==> src/rtl/div_unit.sv <==
`default_nettype none
// ============================================================================
// Module   : div_unit
// Brief    : Iterative radix-2 restoring divider for RV M-extension DIV/DIVU/REM/REMU.
// Revision : 1.0 - initial release
// ============================================================================
module div_unit #(
    parameter int XLEN = 32
) (
    input  logic            clk,
    input  logic            rst,
    input  logic            start,
    input  logic [1:0]      op,
    input  logic [XLEN-1:0] dividend,
    input  logic [XLEN-1:0] divisor,
    input  logic            flush,
    output logic            ex_stall,
    output logic [XLEN-1:0] result,
    output logic            result_valid,
    output logic            busy
);

    localparam int c_CW = (XLEN > 1) ? $clog2(XLEN) : 1;
    localparam logic [1:0] c_IDLE = 2'd0;
    localparam logic [1:0] c_BUSY = 2'd1;
    localparam logic [1:0] c_DONE = 2'd2;
    localparam logic [XLEN-1:0] c_MIN = {1'b1, {(XLEN-1){1'b0}}};

    logic [1:0]      r_state;
    logic [c_CW-1:0] r_cnt;
    logic            r_rem_op;
    logic            r_q_neg;
    logic            r_r_neg;
    logic [XLEN-1:0] r_dvs;
    logic [XLEN-1:0] r_rem;
    logic [XLEN-1:0] r_quo;
    logic [XLEN-1:0] r_result;

    // Operand preparation for the accept cycle
    logic            w_signed;
    logic            w_dvd_neg;
    logic            w_dvs_neg;
    logic [XLEN-1:0] w_dvd_abs;
    logic [XLEN-1:0] w_dvs_abs;
    logic            w_div_zero;
    logic            w_ovf;
    logic [XLEN-1:0] w_special_res;

    assign w_signed      = ~op[0];
    assign w_dvd_neg     = w_signed & dividend[XLEN-1];
    assign w_dvs_neg     = w_signed & divisor[XLEN-1];
    assign w_dvd_abs     = w_dvd_neg ? -dividend : dividend;
    assign w_dvs_abs     = w_dvs_neg ? -divisor : divisor;
    assign w_div_zero    = (divisor == '0);
    assign w_ovf         = w_signed && (dividend == c_MIN) && (divisor == '1);
    assign w_special_res = w_div_zero ? (op[1] ? dividend : '1)
                                      : (op[1] ? '0 : c_MIN);

    // One restoring step: remainder stays below divisor, so the restored value fits XLEN bits
    logic [XLEN:0]   w_shift;
    logic [XLEN:0]   w_diff;
    logic            w_ge;
    logic [XLEN-1:0] w_rem_nx;
    logic [XLEN-1:0] w_quo_nx;
    logic [XLEN-1:0] w_final;

    assign w_shift  = {r_rem, r_quo[XLEN-1]};
    assign w_diff   = w_shift - {1'b0, r_dvs};
    assign w_ge     = ~w_diff[XLEN];
    assign w_rem_nx = w_ge ? w_diff[XLEN-1:0] : w_shift[XLEN-1:0];
    assign w_quo_nx = {r_quo[XLEN-2:0], w_ge};
    assign w_final  = r_rem_op ? (r_r_neg ? -w_rem_nx : w_rem_nx)
                               : (r_q_neg ? -w_quo_nx : w_quo_nx);

    always_ff @(posedge clk or posedge rst) begin
        if (rst) begin
            r_state  <= c_IDLE;
            r_cnt    <= '0;
            r_rem_op <= 1'b0;
            r_q_neg  <= 1'b0;
            r_r_neg  <= 1'b0;
            r_dvs    <= '0;
            r_rem    <= '0;
            r_quo    <= '0;
            r_result <= '0;
        end else if (flush) begin
            r_state  <= c_IDLE;
            r_cnt    <= '0;
            r_result <= '0;
        end else begin
            case (r_state)
                c_IDLE: begin
                    if (start) begin
                        r_rem_op <= op[1];
                        r_q_neg  <= w_dvd_neg ^ w_dvs_neg;
                        r_r_neg  <= w_dvd_neg;
                        r_dvs    <= w_dvs_abs;
                        r_rem    <= '0;
                        r_quo    <= w_dvd_abs;
                        if (w_div_zero || w_ovf) begin
                            r_state  <= c_DONE;
                            r_result <= w_special_res;
                        end else begin
                            r_state <= c_BUSY;
                            r_cnt   <= c_CW'(XLEN - 1);
                        end
                    end
                end
                c_BUSY: begin
                    r_rem <= w_rem_nx;
                    r_quo <= w_quo_nx;
                    if (r_cnt == '0) begin
                        r_state  <= c_DONE;
                        r_result <= w_final;
                    end else begin
                        r_cnt <= r_cnt - 1'b1;
                    end
                end
                c_DONE: begin
                    r_state  <= c_IDLE;
                    r_result <= '0;
                end
                default: begin
                    r_state <= c_IDLE;
                end
            endcase
        end
    end

    assign busy         = (r_state == c_BUSY);
    assign ex_stall     = !flush && (((r_state == c_IDLE) && start) || busy);
    assign result_valid = (r_state == c_DONE) && !flush;
    assign result       = result_valid ? r_result : '0;

endmodule
`default_nettype wire

==> config.mk <==
export PLATFORM = ihp-sg13g2
export DESIGN_NAME = div_unit
export DESIGN_NICKNAME = d
export VERILOG_FILES = /design/src/rtl/div_unit.sv
export SDC_FILE = /design/constraint.sdc
export NUM_CORES = 1
export LEC_CHECK = 0
export BUFFER_PORTS_ARGS = -buffer_cell sg13g2_buf_2
export CORE_MARGIN = 20
export CORE_UTILIZATION = 45
export DETAILED_ROUTE_END_ITERATION = 6
export PLACE_DENSITY = 0.73
export REMOVE_ABC_BUFFERS = 1
export SLEW_MARGIN = 10
export SYNTH_ARGS = -nofsm -noshare
export SYNTH_HDL_FRONTEND = slang
export SYNTH_SLANG_ARGS = --single-unit
==> constraint.sdc <==
create_clock -name clk -period 3.6 [get_ports clk]
set_clock_uncertainty 0.1 [all_clocks]
set_input_delay 0.72 -clock clk [delete_from_list [all_inputs] [get_ports clk]]
set_output_delay 0.72 -clock clk [all_outputs]
set_load 0.05 [all_outputs]
==> results of run 1 <==
## registers in the layout (all words and copies together), names as in the netlist
register and count:
r_q_neg 1, r_cnt 5, r_rem_op 1, r_state 2, r_result 32, r_rem 32, r_dvs 32, r_r_neg 1
r_quo 32
## cell usage after synthesis, types with 28 or more instances
library cell  number  area share, %
o21ai_1          214            8.4
nand2_1          203            6.4
buf_1            180            5.6
nor2_1           157            4.9
dfrbpq_1         138             29
a21oi_1          133            5.2
xnor2_1          114            7.1
inv_1             74            1.7
nand2b_1          71            2.8
xor2_1            61            3.8
and2_1            58            2.3
nand3_1           55            2.2
nor2b_1           50            2.0
nor3_1            47            1.8
buf_2             37            1.4
a221oi_1          34            2.1
nand4_1           30            1.4
a22oi_1           28            1.3
## critical path, delay by kind of cell, from the launching register on
family	cells	cell delay, ps
simple gates	6	1020
compound gates	7	980
buf+inv	4	590
xor+xnor	2	300
flops	1	290
## logic make-up (layout without fill, tap and decap cells)
| logic type | Yosys count | in the layout | share of synthesized area (%) |
|---|---|---|---|
| buffers and inverters | 317 | 433 | 10.8 |
| AO/OA/AOI/OAI | 431 | 431 | 18.3 |
| multiplexers | 20 | 20 | 1.57 |
| flip-flops | 138 | 138 | 29.2 |
| XOR/XNOR | 175 | 175 | 11.0 |
| AND/OR/NAND/NOR | 772 | 772 | 29.2 |
## cell type report
| class | count | area [sq um] | share of cell area, % |
|---|---|---|---|
| timing repair buffer | 300 | 2470 | 9.85 |
| multi-input combinational | 1398 | 13900 | 55.4 |
| clock inverter | 10 | 54.4 | 0.217 |
| inverter | 74 | 403 | 1.60 |
| sequential | 138 | 6760 | 26.9 |
| clock buffer | 49 | 1500 | 5.99 |
## what timing repair did
item	in CTS	in global routing
setup buffers	0	5
setup endpoints to repair	0	18
resized for setup	0	6
hold buffers	0	0
## path summary, 6_finish.rpt
check,start,to,slack (ps),cells past startpoint
hold / removal,r_dvs[15],r_dvs[15],200,2
hold reg to reg,r_dvs[15],r_dvs[15],200,2
min in group asynchronous,rst,r_rem[3],660,2
max in group asynchronous,rst,r_quo[22],1960,5
setup / recovery,r_dvs[12],r_result[21],200,19
setup reg to reg,r_dvs[12],r_result[21],200,19
## routing by layer
metal	vias up	track usage, %
Metal1	6488	-
Metal2	5950	24.9
Metal3	556	14.0
Metal4	7	0.385
Metal5	-	0
## metrics by stage
step                      instance area [sq um]  cells  utilization [%]
after CTS                                 25000   1964             49.6
after detailed placement                  23500   1905             46.5
after floorplan                           21100   1610                -
final                                     25100   1969             49.7
after global placement                    23500   1905             46.5
after global routing                      25100   1969             49.7
## report_power, final
group | switching (W) | total, W | internal (W)
Clock | 0.000583 | 0.00191 | 0.00133
Combinational | 0.00265 | 0.00445 | 0.00180
Sequential | 0.000392 | 0.00305 | 0.00266
==> results.md, run 1 <==
* Final period util at 94.5%
* Tap Cells at 0
* Largest net degree at the start of global routing at 17
* Die extent in y at 267 um
* # fillers at 3068
* Worst rel slew slack at 85.6%
* GP Congestion at 0.518
* Cell at the slowest stage of the critical path: dfrbpq_1
* CP Cell Sequence: xor2_1 -> nor4_2 -> nand3_1 -> a221oi_1 -> buf_2 -> o21ai_1 -> buf_1 -> a21o_1 -> buf_1 -> nand3_1 -> a22oi_1 -> nor4_1 -> buf_2 -> nand3_1 -> or2_1 -> o21ai_1 -> xor2_1 -> a221oi_1 -> a21oi_1
* DRC viols at 0
* Layout area overhead at 8.47%
* Aggregate global-route resource usage at 9.51%
* Failing checks: fanout limit
* Vias per cell at 6.60
* Synth warn at 1
* Most common cell after layout, fill and taps aside: o21ai_1
* Final Net Count at 2031
* DR iter-0 viols at 936
* Final WS setup at 199 ps
* First-pass GRT wire length at 82200 um
* Maxcap violations at 0
* Cell variety after synth at 34
* Root buf cell: buf_8
* CTS tree: built
* Clock Sink Count at 138
* Crit end category: flip-flop
* Status: finished with violations
* Hold WC Path Type: flip-flop to flip-flop
* Share of layout cells above drive strength 1 at 9.45%
* Worst slack, placed at -169 ps
* Core box area at 0.0505 sq mm
* Max-slew violations at 0
* Routed len/inst at 26.8 um
* Slowest Stage Delay on Critical Path at 290 ps
* Sequential area share after synthesis at 29.2%
* CP Max Fanout at 8
* Crit path kind: flip-flop to flip-flop
* CTS Buf Count at 49
* Worst skew pair latency at 380 ps
* Post-DRT Antenna Nets at 0
* IO Pins at 105
* DR pass1 iterations at 5
* Mapped Cells at 1853
* Synth Area per Inst at 12.5 sq um
* Ys flop type: dfrbpq_1
* Hold WS at 204 ps
* Gr ovfl total at 0
* Pleak at 1710 nW
* Worst slew pin tran at 362 ps
* Initial Util at 45.8%
* Req. time, crit path at 3750 ps
* Critical Path Start Type: flip-flop
* Finish-stage setup viols at 0
* Die area at 0.0712 sq mm
* Port bufs at 104
* Max-fanout violation count at 1
* Top sig layer: Metal5
* PD cells at 375 mW/mm^2
* Post-detail-place hpwl at 42300 um
* Die Width at 267 um
* Metal3 wire length at 21600 um
* Sum Neg Setup Slack at 0 ps
* Initial antenna violation count at 0
* Hold Vio Cnt, Final at 0
* Max clock buf depth at 3
* CP arrival at 3560 ps
* Max Clk Rate at 0.294 GHz
* Most frequent cells in the layout: 214 x o21ai_1, 203 x nand2_1, 179 x buf_1, 157 x nor2_1, 138 x dfrbpq_1
* Final wirelength at 52800 um
* Wire length on Metal2 at 27600 um
* H-tree depth at 5
* #FFs+latches synth at 138
* Total power at 0.00941 W
* # diodes at 0
* WL Metal4 at 3650 um
* Number of global-route vias before repair at 12.3k
* Crit path top cell by count: nand3_1
* Fin crit period at 3400 ps
* Via count at 13.0k
* Clock transition at the registers of the reported paths at 30 ps
* # rows at 59
* Maximum vdd ir drop at 9.13 mV
* Synth Cell Area at 0.0232 sq mm
No activity file was read; power rests on OpenSTA's default activity.
==> run 2: changes to the inputs <==
PLACE_DENSITY = 0.71   (was 0.73)
clock period = 3.75 ns   (was 3.6 ns; I/O delays follow)
==> run 2 against run 1 <==
  * The flow still finishes with violations (fanout limit)
  * Clock power down 5%
  * Count of clock-buffer cells in the layout unchanged
  * First-iteration DRC count down 26%
  * Critical path depth unchanged
  * Non-clock buffer count down 16
  * Die area unchanged
  * Largest power group unchanged
  * Highest routed layer unchanged
==> results.md, run 2 (synthesis results as in run 1) <==
* Req. time, crit path at 3880 ps
* CTS Buf Count at 49
* Worst setup path startpoint: dividend[2]
* Worst skew pair latency at 370 ps
* Gr ovfl total at 0
* Hold WC Path Type: flip-flop to flip-flop
* Fin crit period at 3470 ps
* Crit end category: flip-flop
* Max clock buf depth at 3
* Sequential share of power at 32.7%
* Crit path kind: input port to flip-flop
* Crit Reg-Reg Startpoint: r_dvs[6]
* DRC viols at 0
* # fillers at 3103
* Critical Path Start Type: input port
* Root buf cell: buf_8
* Maxcap violations at 0
* Hold Crit Depth at 2
* Largest net degree at the start of global routing at 17
* Setup slack, reg-to-reg at 310 ps
* Cell at the slowest stage of the critical path: nor4_1
* Hold Vio Cnt, Final at 0
* Switching Share at 38.1%
* Post-DRT Antenna Nets at 0
* Routed len/inst at 26.4 um
* Max-slew violations at 0
* Most common cell after layout, fill and taps aside: o21ai_1
* Slowest Stage Delay on Critical Path at 240 ps
* CTS tree: built
* Initial Util at 45.8%
* DR iter-0 viols at 694
* Final Net Count at 2015
* DR pass1 iterations at 5
* Util after Layout at 49.4%
* Unrepaired setup endpoints after global routing: no
* PD cells at 359 mW/mm^2
* Final period util at 92.6%
* Max Clk Rate at 0.288 GHz
* Internal at 0.00554 W
* Tap Cells at 0
* Crit path top cell by count: buf_2
* Clock power frac at 20.4%
* Worst hold path endpoint: r_result[18]
* Status: finished with violations
* Worst rel slew slack at 78.2%
* Pleak at 1710 nW
* IO Pins at 105
* Via count at 12.8k
* Crit path max-delay family: simple AND/OR/NAND/NOR gates
* Vias per cell at 6.53
* Die extent in y at 267 um
* First-pass GRT wire length at 80100 um
* Final wirelength at 51600 um
* H-tree depth at 5
* Gate power share at 46.9%
* Core box area at 0.0505 sq mm
* CP Cell Sequence: buf_2 -> nor4_2 -> nand4_1 -> buf_2 -> nor4_2 -> nand4_1 -> or4_1 -> nand3b_1 -> or3_1 -> or3_1 -> nor4_1 -> nor2b_1 -> a21oi_2 -> o21ai_1 -> buf_2 -> buf_8 -> buf_1 -> nor2_1 -> a21oi_1
* GP Congestion at 0.515
* Port bufs at 104
* Finish-stage setup viols at 0
* Initial antenna violation count at 0
* Share of layout cells above drive strength 1 at 9.17%
* CP Max Fanout at 8
* Placed Area at 0.0233 sq mm
* Die Width at 267 um
* Layout area overhead at 7.73%
* Number of global-route vias before repair at 12.1k
* Worst reg2reg path depth at 18
* Worst slew pin tran at 546 ps
* Psw at 0.00341 W
* # rows at 59
* Maximum vdd ir drop at 5.55 mV
* RR Endpoint: r_result[30]
* Clock Sink Count at 138
* Most frequent cells in the layout: 214 x o21ai_1, 203 x nand2_1, 169 x buf_1, 157 x nor2_1, 138 x dfrbpq_1
* Design Area, Final at 0.0249 sq mm
* CP arrival at 3610 ps
* Failing checks: fanout limit
* Hold WS at 200 ps
* Sum Neg Setup Slack at 0 ps
* Die area at 0.0712 sq mm
* WP buf/inv at 5
* Worst hold start: r_result[18]
* Max-fanout violation count at 1
* Clock transition at the registers of the reported paths at 20 ps
* # diodes at 0
* Post-detail-place hpwl at 41700 um
* Aggregate global-route resource usage at 9.25%
run 2: how the worst max path moves through the flow:
stage	end	cells after the start
after global placement	r_result[3]	18
final	r_result[20]	19
after floorplan	r_result[31]	15
after CTS	r_result[20]	16
after global routing	r_result[1]	18
after detailed placement	r_result[20]	18
run 2: cell type report:
class / instances / area, sq um / share of cell area, %
repair buffers: 284 / 2300 / 9.24
clock buffers: 49 / 1500 / 6.03
inverters: 74 / 403 / 1.61
flip-flops and latches: 138 / 6760 / 27.1
clock inverters: 10 / 54.4 / 0.218
multi-input cells: 1398 / 13900 / 55.8
run 2: repair_timing:
item,in CTS,in global routing
resized for setup,0,4
hold buffers,0,0
setup buffers,0,2
setup endpoints to repair,0,19
run 2: worst reg2reg max path: stages (launching register included):
cell,delay [ps]
dfrbpq_1,240
nand2b_1,160
a21oi_1,270
o21ai_1,110
a221oi_1,240
buf_1,200
buf_1,170
o21ai_1,220
and4_1,160
nor3_1,140
a21oi_1,100
xnor2_1,180
nand4_1,210
nor4_2,190
buf_2,150
a21oi_1,80
xnor2_1,130
a22oi_1,150
a21oi_1,90
run 2: power by group through the flow:
| stage | clock network [W] | registers [W] | logic, W |
|---|---|---|---|
| 2_1_floorplan | 0 | 0.00288 | 0.00292 |
| 3_3_place_gp | 0 | 0.00293 | 0.00404 |
| 3_5_place_dp | 0 | 0.00294 | 0.00412 |
| 4_1_cts | 0.00183 | 0.00293 | 0.00414 |
| 5_1_grt | 0.00191 | 0.00298 | 0.00462 |
| 6_report | 0.00182 | 0.00293 | 0.00420 |
run 2: routing by layer:
metal	routed length [um]	track usage, %	up-vias
Metal5	6	0	-
Metal3	21700	14.0	436
Metal1	-	-	6448
Metal4	2850	0.391	3
Metal2	27000	23.7	5863
run 2: through the flow:
stage	total power [W]	worst slack, ps	std cells
after detailed placement	0.00706	-76.2	1892
after global placement	0.00698	-14.2	1892
final	0.00895	279	1953
after global routing	0.00951	12.5	1953
after CTS	0.00890	76.8	1951
after floorplan	0.00580	-900	1610
==> run 3: changes to the inputs <==
CORE_UTILIZATION = 50   (was 45)
PLACE_DENSITY = 0.76   (was 0.71)
==> run 3 against run 2 <==
  * The run still ends with fanout limit unresolved
  * Count of clock-buffer cells in the layout unchanged
  * Design area increased by 0.23%
  * Wire length increased by 2.2%
  * Critical path type unchanged
  * Largest power group unchanged
==> results.md, run 3 (synthesis results as in run 1) <==
* CTS tree: built
* WL Metal4 at 3160 um
* Initial antenna violation count at 0
* WP buf/inv at 4
* Layout area overhead at 7.97%
* Hold WS at 204 ps
* Placed Area at 0.0234 sq mm
* GP Congestion at 0.513
* Wire length on Metal2 at 27600 um
* CP Max Fanout at 6
* Crit path max-delay family: simple AND/OR/NAND/NOR gates
* Sum Neg Setup Slack at 0 ps
* Slowest Stage Delay on Critical Path at 240 ps
* Gr ovfl total at 0
* Util after Layout at 54.9%
* Sequential share of power at 32.5%
* # diodes at 0
* Internal at 0.00555 W
* H-tree depth at 5
* Worst rel slew slack at 84.0%
* Failing checks: fanout limit
* Finish-stage setup viols at 0
* Die extent in y at 255 um
* Clock power frac at 20.4%
* Core box area at 0.0455 sq mm
* Initial Util at 50.9%
* Root buf cell: buf_8
* Req. time, crit path at 3890 ps
* Critical Path Start Type: input port
* Tap Cells at 0
* CTS Buf Count at 49
* Most frequent cells in the layout: 214 x o21ai_1, 203 x nand2_1, 180 x buf_1, 156 x nor2_1, 138 x dfrbpq_1
* PD cells at 361 mW/mm^2
* Hold Vio Cnt, Final at 0
* Worst slew pin tran at 402 ps
* Aggregate global-route resource usage at 10.5%
* DR iter-0 viols at 960
* Die area at 0.0651 sq mm
* Max clock buf depth at 3
* Final wirelength at 52700 um
* Routed len/inst at 26.8 um
* Final period util at 94.2%
* Hold WC Path Type: flip-flop to flip-flop
* Crit path kind: input port to flip-flop
* Final Net Count at 2028
* Clock transition at the registers of the reported paths at 30 ps
* Max-fanout violation count at 1
* Cell at the slowest stage of the critical path: nand4_1
* DR pass1 iterations at 5
* Maximum vdd ir drop at 5.70 mV
* Metal3 wire length at 21800 um
* Design Area, Final at 0.0250 sq mm
* Switching Share at 38.5%
* Via count at 13.1k
* Fin crit period at 3530 ps
* Maxcap violations at 0
* First-pass GRT wire length at 82000 um
* Max-slew violations at 0
* Post-DRT Antenna Nets at 0
* Post-detail-place hpwl at 42100 um
* Most common cell after layout, fill and taps aside: o21ai_1
* Port bufs at 104
* Worst skew pair latency at 370 ps
* Vias per cell at 6.66
* CP arrival at 3680 ps
* Number of global-route vias before repair at 12.4k
* IO Pins at 105
* Psw at 0.00348 W
* Largest net degree at the start of global routing at 17
* Cell total after placement at 1900
* DRC viols at 0
* CP Cell Sequence: buf_2 -> nor4_2 -> nand4_1 -> nor4_2 -> nand4_1 -> or4_1 -> nand3b_1 -> or3_1 -> or3_1 -> nor4_1 -> nor2b_1 -> a21oi_2 -> o21ai_1 -> buf_2 -> buf_1 -> buf_1 -> nor2_1 -> a21oi_1
* Clock Sink Count at 138
* Max Clk Rate at 0.283 GHz
* Crit end category: flip-flop
* Setup slack, reg-to-reg at 310 ps
* Share of layout cells above drive strength 1 at 9.10%
* # fillers at 2716
* Pleak at 1390 nW
* Gate power share at 47.1%
* Status: finished with violations
* Die Width at 255 um
* Fin cells at 1966
* Post-CTS Hold Buffers at 0
* # rows at 56
run 3: final timing paths:
check / startpoint / to / cells after the start
min reg2reg: r_result[29] / r_result[29] / 2
max in group asynchronous: rst / r_quo[19] / 5
max: dividend[2] / r_result[4] / 18
max reg2reg: r_dvs[17] / r_result[25] / 17
min in group asynchronous: rst / r_dvs[1] / 2
min: r_result[29] / r_result[29] / 2
run 3: timing repair:
item / 4_1_cts / 5_1_grt
resized for setup: 0 / 2
endpoints found under the setup margin: 0 / 24
setup buffers: 0 / 7
run 3: worst register-to-register path: cells and delay by family (launching register included):
family / cells / stage delay [ps]
XOR/XNOR: 1 / 90
flip-flops: 1 / 230
buffers and inverters: 3 / 520
AND/OR/NAND/NOR: 5 / 950
AO/OA/AOI/OAI: 8 / 1410
run 3: layout make-up:
type,count,area [sq um],area share [%]
clock buffers,49,1500,6.02
multi-input cells,1398,13900,55.6
flip-flops and latches,138,6760,27.0
inverters,74,403,1.61
clock inverters,10,54.4,0.218
repair buffers,297,2380,9.53
run 3: power groups by stage:
stage | Sequential [W] | Clock [W] | Combinational (W)
after detailed placement | 0.00294 | 0 | 0.00415
after CTS | 0.00293 | 0.00184 | 0.00419
after global placement | 0.00293 | 0 | 0.00404
after global routing | 0.00298 | 0.00192 | 0.00471
final | 0.00293 | 0.00184 | 0.00426
after floorplan | 0.00288 | 0 | 0.00292
run 3: metal layers:
| layer | part of all wire [%] | vias up | global-route usage, % |
|---|---|---|---|
| Metal5 | 0.12 | - | 0 |
| Metal1 | - | 6476 | - |
| Metal4 | 6.0 | 10 | 0.374 |
| Metal2 | 52 | 6069 | 27.5 |
| Metal3 | 41 | 547 | 15.4 |
run 3: stage by stage:
step | worst slack [ps] | total power (W)
global route | -19.1 | 0.00961
CTS | 225 | 0.00896
finish | 217 | 0.00903
floorplan | -900 | 0.00580
global placement | -41.2 | 0.00697
detailed placement | -165 | 0.00710
